File: config.mk
export PLATFORM = asap7
export DESIGN_NAME = clk_div_monitor
export DESIGN_NICKNAME = d
export VERILOG_FILES = /design/src/rtl/clk_div_monitor.sv
export SDC_FILE = /design/constraint.sdc
export NUM_CORES = 1
export LEC_CHECK = 0
export BUFFER_PORTS_ARGS = -buffer_cell BUFx3_ASAP7_75t_R
export CAP_MARGIN = 15
export CORE_MARGIN = 1
export CORE_UTILIZATION = 25
export CORNER = WC
export CTS_BUF_LIST = BUFx4_ASAP7_75t_R
export CTS_CLUSTER_DIAMETER = 20
export DETAILED_ROUTE_END_ITERATION = 10
export SETUP_SLACK_MARGIN = 2.0
export SLEW_MARGIN = 10
export SYNTH_ARGS = -nofsm -noshare
export SYNTH_HDL_FRONTEND = slang
export SYNTH_SLANG_ARGS = --single-unit
export TNS_END_PERCENT = 50
File: constraint.sdc
# times in ps, capacitances in fF
create_clock -name clk -period 560 [get_ports clk]
set_clock_uncertainty 15 [all_clocks]
set_input_delay 84 -clock clk [delete_from_list [all_inputs] [get_ports clk]]
set_output_delay 84 -clock clk [all_outputs]
set_load 1 [all_outputs]
File: src/rtl/clk_div_monitor.sv
// clk_div_monitor: watches a divided clock from inside the fast clock domain.
// The divided clock is synchronised, turned into single-cycle rise/fall
// enables, and its period and high time are measured in fast-clock cycles.
// A small state machine decides when the measured ratio is stable enough to
// call the divider locked, and remembers any loss of lock in a sticky flag.
//
// Handshake: there is no valid/ready flow control here. meas_valid is a
// one-cycle strobe, qualifying period on the cycle it is high. rise_pulse and
// fall_pulse are one-cycle strobes that consumers may use as clock enables.
// Nothing in this block waits for an acknowledge.
module clk_div_monitor #(
    parameter int CNT_W    = 8,
    parameter int EXP_DIV  = 8,
    parameter int TOL      = 1,
    parameter int LOCK_CNT = 4
) (
    input  logic             clk,
    input  logic             rst,
    input  logic             div_in,
    input  logic             err_clr,
    output logic             rise_pulse,
    output logic             fall_pulse,
    output logic [CNT_W-1:0] period,
    output logic [CNT_W-1:0] high_time,
    output logic             meas_valid,
    output logic             locked,
    output logic             err_sticky
);

    // Lock counter only needs to count up to LOCK_CNT.
    localparam int LC_W = (LOCK_CNT < 1) ? 1 : $clog2(LOCK_CNT + 1);

    localparam logic [CNT_W-1:0] CNT_MAX  = '1;
    localparam logic [LC_W-1:0]  LOCK_MAX = LC_W'(LOCK_CNT);

    // Tolerance window for a good period, clamped at zero on the low side.
    localparam logic [31:0] GOOD_LO = (EXP_DIV > TOL) ? 32'(EXP_DIV - TOL) : 32'd0;
    localparam logic [31:0] GOOD_HI = 32'(EXP_DIV + TOL);

    typedef enum logic [1:0] {
        ST_IDLE  = 2'd0,
        ST_ARMED = 2'd1,
        ST_MEAS  = 2'd2
    } state_t;

    // Synchroniser and edge history.
    logic s1;
    logic s2;
    logic s3;
    logic rise;
    logic fall;

    // Measurement state.
    state_t           state_q;
    state_t           state_d;
    logic [CNT_W-1:0] cyc;
    logic [CNT_W-1:0] cyc_d;
    logic [CNT_W-1:0] meas_val;
    logic             cyc_sat;
    logic [31:0]      meas_ext;
    logic             good;

    logic [CNT_W-1:0] period_d;
    logic [CNT_W-1:0] high_time_d;
    logic             meas_valid_d;
    logic [LC_W-1:0]  lock_cnt;
    logic [LC_W-1:0]  lock_cnt_d;
    logic [LC_W-1:0]  lock_cnt_inc;
    logic             locked_d;
    logic             set_err;
    logic             err_sticky_d;

    // Two-flop synchroniser plus one history flop for edge detection.
    always_ff @(posedge clk) begin
        if (rst) begin
            s1 <= 1'b0;
            s2 <= 1'b0;
            s3 <= 1'b0;
        end else begin
            s1 <= div_in;
            s2 <= s1;
            s3 <= s2;
        end
    end

    assign rise = s2 & ~s3;
    assign fall = ~s2 & s3;

    // Edge enables are registered so they align with period/meas_valid.
    always_ff @(posedge clk) begin
        if (rst) begin
            rise_pulse <= 1'b0;
            fall_pulse <= 1'b0;
        end else begin
            rise_pulse <= rise;
            fall_pulse <= fall;
        end
    end

    // Measured distance is the count plus the edge cycle itself, saturating.
    assign cyc_sat  = (cyc == CNT_MAX);
    assign meas_val = cyc_sat ? CNT_MAX : (cyc + 1'b1);
    assign meas_ext = 32'(meas_val);
    assign good     = (meas_ext >= GOOD_LO) && (meas_ext <= GOOD_HI);

    assign lock_cnt_inc = (lock_cnt == LOCK_MAX) ? lock_cnt : (lock_cnt + 1'b1);

    // Next-state, measurement capture, lock evaluation and timeout handling.
    always_comb begin
        state_d      = state_q;
        cyc_d        = rise ? '0 : (cyc_sat ? cyc : (cyc + 1'b1));
        period_d     = period;
        high_time_d  = high_time;
        meas_valid_d = 1'b0;
        lock_cnt_d   = lock_cnt;
        locked_d     = locked;
        set_err      = 1'b0;

        case (state_q)
            ST_IDLE: begin
                // The first rise only arms; a lone fall is ignored.
                if (rise) begin
                    state_d = ST_ARMED;
                end
            end
            ST_ARMED, ST_MEAS: begin
                if (rise) begin
                    // A rise that lands on the saturated count is still a
                    // measurement; it will simply be judged a bad period.
                    state_d      = ST_MEAS;
                    period_d     = meas_val;
                    meas_valid_d = 1'b1;
                    if (good) begin
                        lock_cnt_d = lock_cnt_inc;
                        if (lock_cnt_inc == LOCK_MAX) begin
                            locked_d = 1'b1;
                        end
                    end else begin
                        lock_cnt_d = '0;
                        locked_d   = 1'b0;
                        set_err    = locked;
                    end
                end else if (cyc_sat) begin
                    // Divider stuck: drop back and wait to re-arm.
                    state_d    = ST_IDLE;
                    lock_cnt_d = '0;
                    locked_d   = 1'b0;
                    set_err    = locked;
                end else if (fall) begin
                    high_time_d = meas_val;
                end
            end
            default: begin
                state_d = ST_IDLE;
            end
        endcase

        // A new error outranks a simultaneous clear.
        err_sticky_d = set_err | (err_sticky & ~err_clr);
    end

    // State and measurement registers.
    always_ff @(posedge clk) begin
        if (rst) begin
            state_q    <= ST_IDLE;
            cyc        <= '0;
            period     <= '0;
            high_time  <= '0;
            meas_valid <= 1'b0;
            lock_cnt   <= '0;
            locked     <= 1'b0;
            err_sticky <= 1'b0;
        end else begin
            state_q    <= state_d;
            cyc        <= cyc_d;
            period     <= period_d;
            high_time  <= high_time_d;
            meas_valid <= meas_valid_d;
            lock_cnt   <= lock_cnt_d;
            locked     <= locked_d;
            err_sticky <= err_sticky_d;
        end
    end

endmodule
Yosys cells after proc, flatten, opt, wreduce, memory -nomap -nowiden
Cells that the tools add are included.

Reductions and logical operators: 11. Add/subtract/negate cells: 2. $lt $le $gt $ge: 2. Bitwise gates (word level): 10. Mux-type cells: 18. Equality and inequality tests: 8.

Operators by type and width (number): 3-bit 2-to-1 mux (4); 1-bit 2-to-1 mux (9); 8-bit by 1-bit adder with 8-bit output, second input constant (1); 8-bit == test, second input constant (1); 8-bit by 3-bit greater-or-equal comparator with 1-bit output, second input constant (1); 8-bit by 4-bit less-or-equal comparator with 1-bit output, second input constant (1); 8-bit 2-to-1 mux (1); 3-bit == test, second input constant (2); 2-bit 2-to-1 mux (3); 1-bit NOT (6); 2-bit AND reduction (3); 2-bit OR reduction (3); 2-bit case mux with 2 select lines (1); 4-bit AND reduction (1); 3-bit by 1-bit adder with 3-bit output, second input constant (1); 1-bit AND (3); 3-bit by 2-bit != test with 1-bit output, second input constant (1); 3-bit != test, second input constant (1); 3-bit AND reduction (1); 2-bit by 1-bit == test with 1-bit output, second input constant (1); 2-bit == test, second input constant (1); 2-bit zero test (1); 2-bit != test, second input constant (1); 2-bit nonzero test (1); other kinds (2) (2).

Output and inout port bits: 21. Bits of input ports: 4. Register bits after elaboration: 37. Logic and storage cells: 64.

Longest topological paths before layout
Gate-level depths: netlist (run 1).

Word-level depth: 8. Mapped depth: 9. Mapped depth without buffers: 5.

Least setup slack after synthesis (run 1)
OpenSTA, ideal clock, no wires.

Kind: register to register. Start: register cyc[1]. End: register lock_cnt[2]. Clock period less this slack: 438.7 ps. Data required time: 517.7 ps. Setup time: 27.3 ps. Path buffers: 2. Path slack: 121.3 ps. Data arrival time: 396.3 ps. Cell stages (with the launch flop): 8. Cells stage by stage: DFFHQNx1 -> OR4x1 -> BUFx6f -> NOR2x2 -> OA21x2 -> AND5x1 -> AO32x1 -> BUFx3.

Cells in the longest elaborated chain, start to end: 6. Elaborated cells between the ends (all ways): 10. Those cells by class: add/sub (1); order compare (2); eq/ne (1); mux (3); reduce/logical (3).

Ends and longest elaborated chain: start, declared (line 56) `logic [CNT_W-1:0] cyc;`; start signal, assigned (line 175) `cyc <= cyc_d;`; 8-bit by 1-bit adder with 8-bit output / 8-bit == test (equally long branches) (line 102, 101); 8-bit 2-to-1 mux (line 102) `assign meas_val = cyc_sat ? CNT_MAX : (cyc + 1'b1);`; 8-bit by 3-bit greater-or-equal comparator with 1-bit output / 8-bit by 4-bit less-or-equal comparator with 1-bit output (equally long branches) (line 104) `assign good = (meas_ext >= GOOD_LO) && (meas_ext <= GOOD_HI);`; 1-bit logical AND (line 104); 3-bit 2-to-1 mux (line 133) `if (good) begin`; 3-bit 2-to-1 mux (line 127) `if (rise) begin`; end signal, assigned (line 179) `lock_cnt <= lock_cnt_d;`; end, declared (line 66) `logic [LC_W-1:0] lock_cnt;`.

Several ways; a longest one is shown, not always the timed one. A chain may end at the register's enable or synchronous reset.

Worst setup path after layout (run 1)
Start: register cyc[1]. End: register high_time[0].

Cells in the longest elaborated chain, start to end: 3. Elaborated cells between the ends (all ways): 4. Those cells by class: eq/ne (1); mux (1); bitwise (1); reduce/logical (1).

Ends and longest elaborated chain: 8-bit == test * (line 101) `assign cyc_sat = (cyc == CNT_MAX);`; 1-bit NOT (no line); 4-bit AND reduction (no line); end signal, assigned (line 177) `high_time <= high_time_d;`; end, declared (line 24) `output logic [CNT_W-1:0] high_time,`.

Mark *: on every way between the ends. The rest lies on a longest branch, timed or not.

==> results.toml, run 1 <==
[power_and_ir_drop]
leakage_nw = 397
p_int_mw = 0.0803
power_density_nw_per_um2 = 3720
vdd_ir_drop_max_v = 0.000857
power.switching_mw = 0.0261
p_seq_share_pct = 59.8
comb_power_share_pct = 7.1
swShare_pct = 24.4
pwr-share-clk_pct = 33.2

[setup_path]
max_stage_delay_ps = 116
crit_family = "simple AND/OR/NAND/NOR gates"
crit_slowest_cell = "DFFHQNx1"
path_class = "register to register"
worst_setup_path_end_kind = "register"
cpMostUsedCell = "OR4x1"
reg2reg_slack_ps = 100
worstSetupStartpointType = "register"
worstPathArrival_ps = 521
cp_num_buf_inv = 0
cp_max_fo = 8
crit_required_ps = 621
worstPathCellList = "OR4x1 > NOR2x2 > OR4x1 > OR3x1 > OA211x2"

[global_route]
grt-ovfl-total = 0
grt_first_pass_wirelength_microns = 699
grt_max_degree = 24
grt_pass1_vias = 1451
track_usage_pct = 3.68

[sta]
max_freq_mhz = 2170
fin_crit_ps = 460
finalHoldViolCount = 0
setup_viol = 0
drv_slew = 0
tightest_slew_ps = 204
relSlewSlack_pct = 36.3
whs_ps = 14.0
post-route-period-util_pct = 82.1
fin_setup_tns_ps = 0
postLayoutSetupSlackWorst_ps = 100
rsz0062_at_grt = "false"

[routing]
wl_m4_microns = 27
m2Wirelength_microns = 183
drt_wl_total_microns = 431
first_pass_iters = 3
ant_nets = 0
wl_per_cell_microns = 1.51
dr.first_iter.drc_count = 44
route.detailed.drc = 0
route.m3.wl_microns = 204
via_per_inst = 5.63
vias = 1610

[worst_hold_path]
hold_class = "input port to register"

[synth]
ys_types = 30
syn_nets = 208
synth_top_area_share_pct = 41.8
yosys_warnings = 1
avgSynthCellArea_sq_um = 0.127
netlist_instances = 204
synth_area_leaders = "DFFHQNx1, OA211x2, INVx1"
synth_area_sq_um = 25.8
synth-seq-cells = 37
synth.yosys.seq_area_share_pct = 41.8
yosysTopAreaCell = "DFFHQNx1"

[cts]
clkLatencyLatePin_ps = 82
path_clk_slew_ps = 37
htreeDepth = 2
cts_tree = "built"
cts_sinks = 37
cts_max_path_buffers = 2
postCtsSetupBuffers = 0
cts-root-buf = "BUFx4"
cts_hold_buf = 0
cts.repair.resized = 0
cts_buffers = 5

[outcome]
status = "finished, final reports clean"

[placed_design]
dp_hpwl_microns = 321
io_buffers = 24
gp_congestion = 0.541
dpl_worst_slack_ps = 110

[die]
fp.dieArea_sq_um = 148
ios = 25
core_region_area_sq_um = 101
die_width_microns = 12.2
die_h_microns = 12.2
initial_core_util_pct = 25.6
rows = 37

[finish]
n_antenna_cell = 0
area_growth_syn_to_layout_pct = 11.2
utilization_pct = 28.5
nNetsFinal = 215
drive_above_1_share_pct = 40.1

[job]
cap_violations = 0
==> stage by stage <==
stage          instances  power (mW)  instance area (sq um)
6_report             286       0.107                   28.7
5_1_grt              286       0.110                   28.7
4_1_cts              286       0.108                   28.7
3_5_place_dp         278      0.0738                   28.0
3_3_place_gp         278      0.0738                   28.0
2_1_floorplan        204      0.0729                   25.8
==> layout make-up <==
type / instances / area [sq um]
inverters: 33 / 1.44
repair buffers: 25 / 2.17
fillers: 446 / 72.2
clock inverters: 3 / 0.219
multi-input cells: 109 / 11.4
well taps: 74 / 2.16
flip-flops and latches: 37 / 10.8
clock buffers: 5 / 0.510
==> synth_stat cells, drive strengths merged <==
cell type	instances
AND2	11
AND3	6
AND4	6
AND5	1
AO21	5
AO32	2
AOI21	1
AOI211	3
BUF	25
DFFHQN	37
INV	33
NAND2	12
NOR2	12
NOR3	2
OA21	11
OA211	15
OAI21	3
OAI22	1
OR2	6
OR3	5
OR4	4
XNOR2	2
XOR2	1
==> power groups by stage <==
stage               sequential, mW  clock [mW]  combinational [mW]
global placement            0.0662           0             0.00762
global route                0.0637      0.0383             0.00798
floorplan                   0.0661           0             0.00685
detailed placement          0.0663           0             0.00760
finish                      0.0638      0.0354             0.00755
CTS                         0.0638      0.0362             0.00763
==> flip-flops by register name (all words and copies together) (netlist names) <==
signal and cells:
cyc 8, high_time 8, period 8, lock_cnt 3
state_q 2, err_sticky 1, fall_pulse 1, locked 1
meas_valid 1, rise_pulse 1, s1 1, s2 1
s3 1
==> logic make-up (layout without fill, tap and decap cells) <==
logic type,Yosys count,in the layout,share of synthesized area [%]
xor+xnor,3,3,1.86
compound gates,41,41,18.1
flops,37,37,41.8
buf+inv,58,66,14.0
simple gates,65,65,24.2
==> placed cells by master (no fill, tap or decap), drive strengths merged, types with 4 or more instances in the layout <==
cell type and instances:
AND2 11, AND3 6, AND4 6, AO21 5, BUF 30, DFFHQN 37
INV 36, NAND2 12, NOR2 12, OA21 11, OA211 15, OR2 6
OR3 5, OR4 4
==> per-layer routing <==
metal / up-vias / part of all wire [%] / global-route usage (%)
M3: 82 / 47 / 7.08
M1: 667 / - / -
M4: 20 / 6.3 / 1.53
M2: 841 / 42 / 8.11
M7: - / 0 / 0
M5: 0 / 3.5 / 1.31
M6: 0 / 0 / 0
==> worst reg2reg max path, stage delays in order (launching register included) <==
cell and delay, ps:
DFFHQNx1 116, OR4x1 87, NOR2x2 57, OR4x1 79, OR3x1 49, OA211x2 53
==> worst paths after layout <==
path | startpoint | endpoint | cells past startpoint
hold reg to reg | s1$_SDFF_PP0_ | s2$_SDFF_PP0_ | 1
setup reg to reg | cyc[1]$_SDFFE_PP0N_ | high_time[0]$_SDFFE_PP0P_ | 5
setup / recovery | cyc[1]$_SDFFE_PP0N_ | high_time[0]$_SDFFE_PP0P_ | 5
hold / removal | div_in | s1$_SDFF_PP0_ | 2
(Power assumes the default switching activity.)
==> run 2, diff against run 1 <==
--- a/config.mk
+++ b/config.mk
@@ -5,6 +5,7 @@
 export SDC_FILE = /design/constraint.sdc
 export NUM_CORES = 1
 export LEC_CHECK = 0
+export ABC_AREA = 1
 export BUFFER_PORTS_ARGS = -buffer_cell BUFx3_ASAP7_75t_R
 export CAP_MARGIN = 15
 export CORE_MARGIN = 1
==> constraint.sdc (replaced) <==
# times in ps, capacitances in fF
create_clock -name clk -period 390 [get_ports clk]
set_clock_uncertainty 15 [all_clocks]
set_input_delay 58.5 -clock clk [delete_from_list [all_inputs] [get_ports clk]]
set_output_delay 58.5 -clock clk [all_outputs]
set_load 1 [all_outputs]
==> run 2 against run 1 <==
Critical path depth up 4. Cell count grew 18%. Synthesized area down 1.9%. Sequential power grew 42%. The flow now finishes with violations (negative setup slack). Count of clock-buffer cells in the layout grew 1. Worst hold slack improved by 2.8 ps. Clock power increased by 38%. Synthesized cell count down 2.0%. Final area grew 15%.
==> results.toml, run 2 <==
[outcome]
status = "finished with violations"
violations = "negative setup slack"

[finish]
top_regs = "cyc x8, high_time x8, period x8"
seqCellArea_sq_um = 10.8
multi_input_area_sq_um = 12.2
layout_common_cells = "INVx1, DFFHQNx1, BUFx2"
nNetsFinal = 269
mostFrequentLayoutCell = "INVx1"
area_growth_syn_to_layout_pct = 30.2
n_antenna_cell = 0
drive_above_1_share_pct = 40.8
nFillCells = 493

[power_and_ir_drop]
vdd_ir_drop_max_v = 0.00140
power_mw = 0.154
power_density_nw_per_um2 = 4680
leakage_nw = 493

[placed_design]
gp_congestion = 0.582
dp_hpwl_microns = 340
io_buffers = 24

[synth]
syn_nets = 204
synth_area_leaders = "DFFHQNx1, NOR2x1, AOI21x1"
synthFlopType = "DFFHQNx1"
synth_area_sq_um = 25.3
netlist_instances = 200
synth_top_area_share_pct = 42.6
yosysTopAreaCell = "DFFHQNx1"
synth.yosys.seq_area_share_pct = 42.6
avgSynthCellArea_sq_um = 0.127
ys_types = 23
synth-seq-cells = 37
async_flop_share_pct = 0
synth.most_common_cell = "INVx1"
yosys_warnings = 1
ys_top_cells_by_count = "INVx1, DFFHQNx1, NOR2x1, AOI21x1, OA21x2"

[die]
core_region_area_sq_um = 97.1
fp.dieArea_sq_um = 146
die_width_microns = 12.1
die_h_microns = 12.1
rows = 36
initial_core_util_pct = 26.1
ios = 25

[setup_path]
crit_required_ps = 434
path_class = "register to register"
worstSetupStartpointType = "register"
cp_max_fo = 6
worstPathArrival_ps = 449
worst_setup_path_end_kind = "register"

[sta]
relSlewSlack_pct = 50.8
fin_setup_tns_ps = -99.4
setup_viol = 12
rsz0062_at_grt = "true"
max_freq_mhz = 2470
fin_crit_ps = 405
post-route-period-util_pct = 104
postLayoutSetupSlackWorst_ps = -15.3
finalHoldViolCount = 0
tightest_slew_ps = 157
drv_slew = 0

[cts]
path_clk_slew_ps = 31
clkLatencyLatePin_ps = 79
cts_tree = "built"
cts_sinks = 37
cts_max_path_buffers = 2
cts_buffers = 5
cts-root-buf = "BUFx4"
htreeDepth = 2

[routing]
dr.first_iter.drc_count = 24
route.detailed.drc = 0
first_pass_iters = 2
wl_per_cell_microns = 1.26
vias = 1662
drt_wl_total_microns = 423
ant_nets = 0
via_per_inst = 4.93

[global_route]
grt_pass1_vias = 1634
grt_max_degree = 16
grt_first_pass_wirelength_microns = 714
grt-ovfl-total = 0
track_usage_pct = 3.75

[job]
cap_violations = 0

[worst_hold_path]
hold_class = "input port to register"
run 2: cell types whose count changed after synthesis, sizes merged, moves of 3 or more:
cell / previous run / this run
XOR2: 1 / 5
AOI21: 1 / 18
OR3: 5 / 1
AND3: 6 / 3
BUF: 25 / 5
INV: 33 / 41
NOR2: 12 / 28
AND4: 6 / 2
OR4: 4 / 1
OA211: 15 / 0
OR2: 6 / 1
AOI211: 3 / 0
OAI21: 3 / 9
AO21: 5 / 12
run 2: final timing paths:
check / cells after the start / from / slack, ps / to
worst min register to register: 1 / s1$_SDFF_PP0_ / 58 / s2$_SDFF_PP0_
worst min-delay path: 3 / div_in / 17 / s1$_SDFF_PP0_
worst max register to register: 9 / cyc[0]$_SDFFE_PP0N_ / -15 / high_time[6]$_SDFFE_PP0P_
worst max-delay path: 9 / cyc[0]$_SDFFE_PP0N_ / -15 / high_time[6]$_SDFFE_PP0P_
run 2: layer usage:
| metal | track usage (%) | routed length, microns |
|---|---|---|
| M2 | 8.90 | 198 |
| M3 | 6.78 | 182 |
| M4 | 1.93 | 32 |
| M5 | 0.814 | 10 |
| M6 | 0 | 0 |
| M7 | 0 | 0 |
run 2: worst max-delay path, cell delays in order, from the launching register on:
cell and delay [ps]:
DFFHQNx1 96, NOR2x2 34, NAND2x2 33, NOR2x2 39, INVx3 17, AND4x1 48
BUFx6f 35, INVx8 13, AO21x1 35, AOI21x1 19
run 2: area by class of cell:
type	count	area share (%)
Sequential cell	37	32.7
Inverter	41	5.84
Clock inverter	1	0.177
Clock buffer	6	1.86
Multi-Input combinational cell	117	36.9
Timing Repair Buffer	63	16.2
Tap cell	72	6.37
run 2: cells by family (layout without fill, tap and decap cells):
| group | count (synthesis) | count (layout) | synth area share, % |
|---|---|---|---|
| compound gates | 53 | 53 | 22.3 |
| xor+xnor | 7 | 7 | 4.43 |
| buf+inv | 46 | 111 | 9.61 |
| flops | 37 | 37 | 42.6 |
| simple gates | 57 | 57 | 21.1 |
run 2: repair_timing:
| action | 4_1_cts | 5_1_grt |
|---|---|---|
| setup buffers | 3 | 4 |
| hold endpoints to repair | 2 | 0 |
| gates resized for setup | 3 | 2 |
| pin swaps | 3 | 5 |
| setup endpoints to repair | 13 | 20 |
| hold buffers | 2 | 0 |
run 2: metrics by stage:
step,hold slack (ps),setup WS (ps),utilization [%],area [sq um],cells
global route,14.8,-33.6,34.0,33.0,337
finish,16.7,-15.3,34.0,33.0,337
floorplan,54.5,-54.9,-,25.3,200
CTS,16.1,-15.0,33.6,32.6,333
detailed placement,58.4,-11.3,32.3,31.4,321
global placement,58.7,-10.7,32.3,31.4,321
run 2: power breakdown:
| part | total, mW | switching [mW] | internal, mW | leakage [nW] |
|---|---|---|---|---|
| clock network | 0.0489 | 0.0267 | 0.0222 | 10.6 |
| logic | 0.0146 | 0.00774 | 0.00650 | 388 |
| registers | 0.0908 | 0.000885 | 0.0898 | 94.3 |
| total | 0.154 | 0.0353 | 0.119 | 493 |
==> run 3, diff against run 2 <==
--- a/config.mk
+++ b/config.mk
@@ -14,6 +14,7 @@
 export CTS_BUF_LIST = BUFx4_ASAP7_75t_R
 export CTS_CLUSTER_DIAMETER = 20
 export DETAILED_ROUTE_END_ITERATION = 10
+export RECOVER_POWER = 100
 export SETUP_SLACK_MARGIN = 2.0
 export SLEW_MARGIN = 10
 export SYNTH_ARGS = -nofsm -noshare
==> run 3 against run 2 <==
The flow still finishes with violations (negative setup slack). Sequential power is essentially flat. Count of clock-buffer cells in the layout did not move. Flip-flop and latch count stayed put. Final area shrank 0.93%. Critical endpoint unchanged. Largest power group unchanged. Highest routed layer unchanged.
==> results.toml, run 3 (same netlist as run 2, synthesis figures left out) <==
[placed_design]
io_buffers = 24
dpl_worst_slack_ps = -11.3
dp_hpwl_microns = 340
gp_congestion = 0.582

[sta]
postLayoutSetupSlackWorst_ps = -15.2
post-route-period-util_pct = 104
tightest_slew_ps = 157
relSlewSlack_pct = 50.8
rsz0062_at_grt = "true"
fin_crit_ps = 405
setup_viol = 12
drv_slew = 0
finalHoldViolCount = 0
max_freq_mhz = 2470

[die]
fp.dieArea_sq_um = 146
rows = 36
die_h_microns = 12.1
die_width_microns = 12.1
core_region_area_sq_um = 97.1
ios = 25
initial_core_util_pct = 26.1

[setup_path]
crit_slowest_cell = "DFFHQNx1"
crit_required_ps = 434
worstPathCellList = "NOR2x2 > NAND2x2 > NOR2x2 > INVx3 > AND4x1 > BUFx6f > INVx8 > AO21x1 > AOI21x1"
critPathLaunch = "cyc[0]$_SDFFE_PP0N_"
worst_setup_path_end_kind = "register"
reg2reg_to = "high_time[6]$_SDFFE_PP0P_"
ff2ff_path_depth = 9
worstSetupStartpointType = "register"
max_stage_delay_ps = 96
cp_max_fo = 6
timing.rr.start = "cyc[0]$_SDFFE_PP0N_"
reg2reg_slack_ps = -15
crit_end = "high_time[6]$_SDFFE_PP0P_"
cpMostUsedCell = "NOR2x2"
worstPathArrival_ps = 449
path_class = "register to register"

[outcome]
violations = "negative setup slack"
status = "finished with violations"

[cts]
cts_buffers = 5
path_clk_slew_ps = 31
cts-root-buf = "BUFx4"
htreeDepth = 2
cts_max_path_buffers = 2
cts_tree = "built"
cts_sinks = 37
clkLatencyLatePin_ps = 79

[finish]
top_regs = "cyc x8, high_time x8, period x8"
n_antenna_cell = 0
mostFrequentLayoutCell = "BUFx2"
nNetsFinal = 269
multi_input_area_sq_um = 12.2
utilization_pct = 33.6
drive_above_1_share_pct = 40.8
seqCellArea_sq_um = 10.8
area_growth_syn_to_layout_pct = 29.0
nFillCells = 505
layout_common_cells = "BUFx2, INVx1, DFFHQNx1"

[routing]
vias = 1660
first_pass_iters = 2
wl_per_cell_microns = 1.26
drt_wl_total_microns = 424
via_per_inst = 4.93
dr.first_iter.drc_count = 24
ant_nets = 0
route.detailed.drc = 0

[power_and_ir_drop]
swShare_pct = 22.9
pwr-share-clk_pct = 31.7
leakage_nw = 470
comb_power_share_pct = 9.4
vdd_ir_drop_max_v = 0.00141
power_density_nw_per_um2 = 4720
p_seq_share_pct = 58.9
p_int_mw = 0.118
power.switching_mw = 0.0353

[global_route]
grt-ovfl-total = 0
track_usage_pct = 3.75
grt_pass1_vias = 1634
grt_first_pass_wirelength_microns = 714
grt_max_degree = 16

[worst_hold_path]
hold_class = "input port to register"

[job]
cap_violations = 0
==> run 3: cell types whose count changed in the layout (fill, tap and decap cells not counted) <==
cell	delta
BUFx2	+21
BUFx3	-21
==> run 3: what timing repair did <==
action,in CTS,in global routing
hold buffers,2,0
pin swaps,3,5
hold endpoints to repair,2,0
gates resized for setup,3,2
setup buffers,3,4
setup endpoints to repair,13,20
==> run 3: layer usage <==
metal | up-vias | routed length, microns | track usage (%) | share of wire, %
M1 | 747 | - | - | -
M2 | 834 | 199 | 8.90 | 47
M3 | 59 | 182 | 6.78 | 43
M4 | 20 | 32 | 1.93 | 7.5
M5 | 0 | 10 | 0.814 | 2.4
M6 | 0 | 0 | 0 | 0
M7 | - | 0 | 0 | 0
==> run 3: metrics by stage <==
stage / total power, mW / hold slack, ps / TNS [ps] / instances / area [sq um]
floorplan: 0.104 / 54.5 / -473 / 200 / 25.3
global placement: 0.108 / 58.7 / -60.5 / 321 / 31.4
detailed placement: 0.108 / 58.4 / -102 / 321 / 31.4
CTS: 0.155 / 16.1 / -102 / 333 / 32.6
global route: 0.159 / 14.8 / -344 / 337 / 32.7
finish: 0.154 / 16.7 / -98.8 / 337 / 32.7
==> run 3: cell type report <==
class	count	share of cell area (%)
tap	72	6.43
inverter	41	5.89
sequential	37	33.0
clock buffer	6	1.87
multi-input combinational	117	37.2
clock inverter	1	0.178
timing repair buffer	63	15.4
==> run 3: how the worst min path moves through the flow <==
stage | end | depth (start not counted) | slack, ps | from
after CTS | s1$_SDFF_PP0_ | 3 | 16 | div_in
after global routing | s1$_SDFF_PP0_ | 3 | 15 | div_in
after global placement | s2$_SDFF_PP0_ | 1 | 59 | s1$_SDFF_PP0_
final | s1$_SDFF_PP0_ | 3 | 17 | div_in
after detailed placement | s2$_SDFF_PP0_ | 1 | 58 | s1$_SDFF_PP0_
after floorplan | s1$_SDFF_PP0_ | 1 | 54 | div_in
==> run 3: critical path: cells and delay by family, from the launching register on <==
kind | cells | cell delay, ps
simple gates | 4 | 154
buf+inv | 3 | 65
flops | 1 | 96
compound gates | 2 | 54
==> run 3: power groups by stage <==
stage	registers (mW)	logic, mW	clock network [mW]
after CTS	0.0908	0.0144	0.0499
after global routing	0.0908	0.0154	0.0525
final	0.0908	0.0145	0.0489
after detailed placement	0.0942	0.0140	0
after floorplan	0.0946	0.00979	0
after global placement	0.0942	0.0141	0
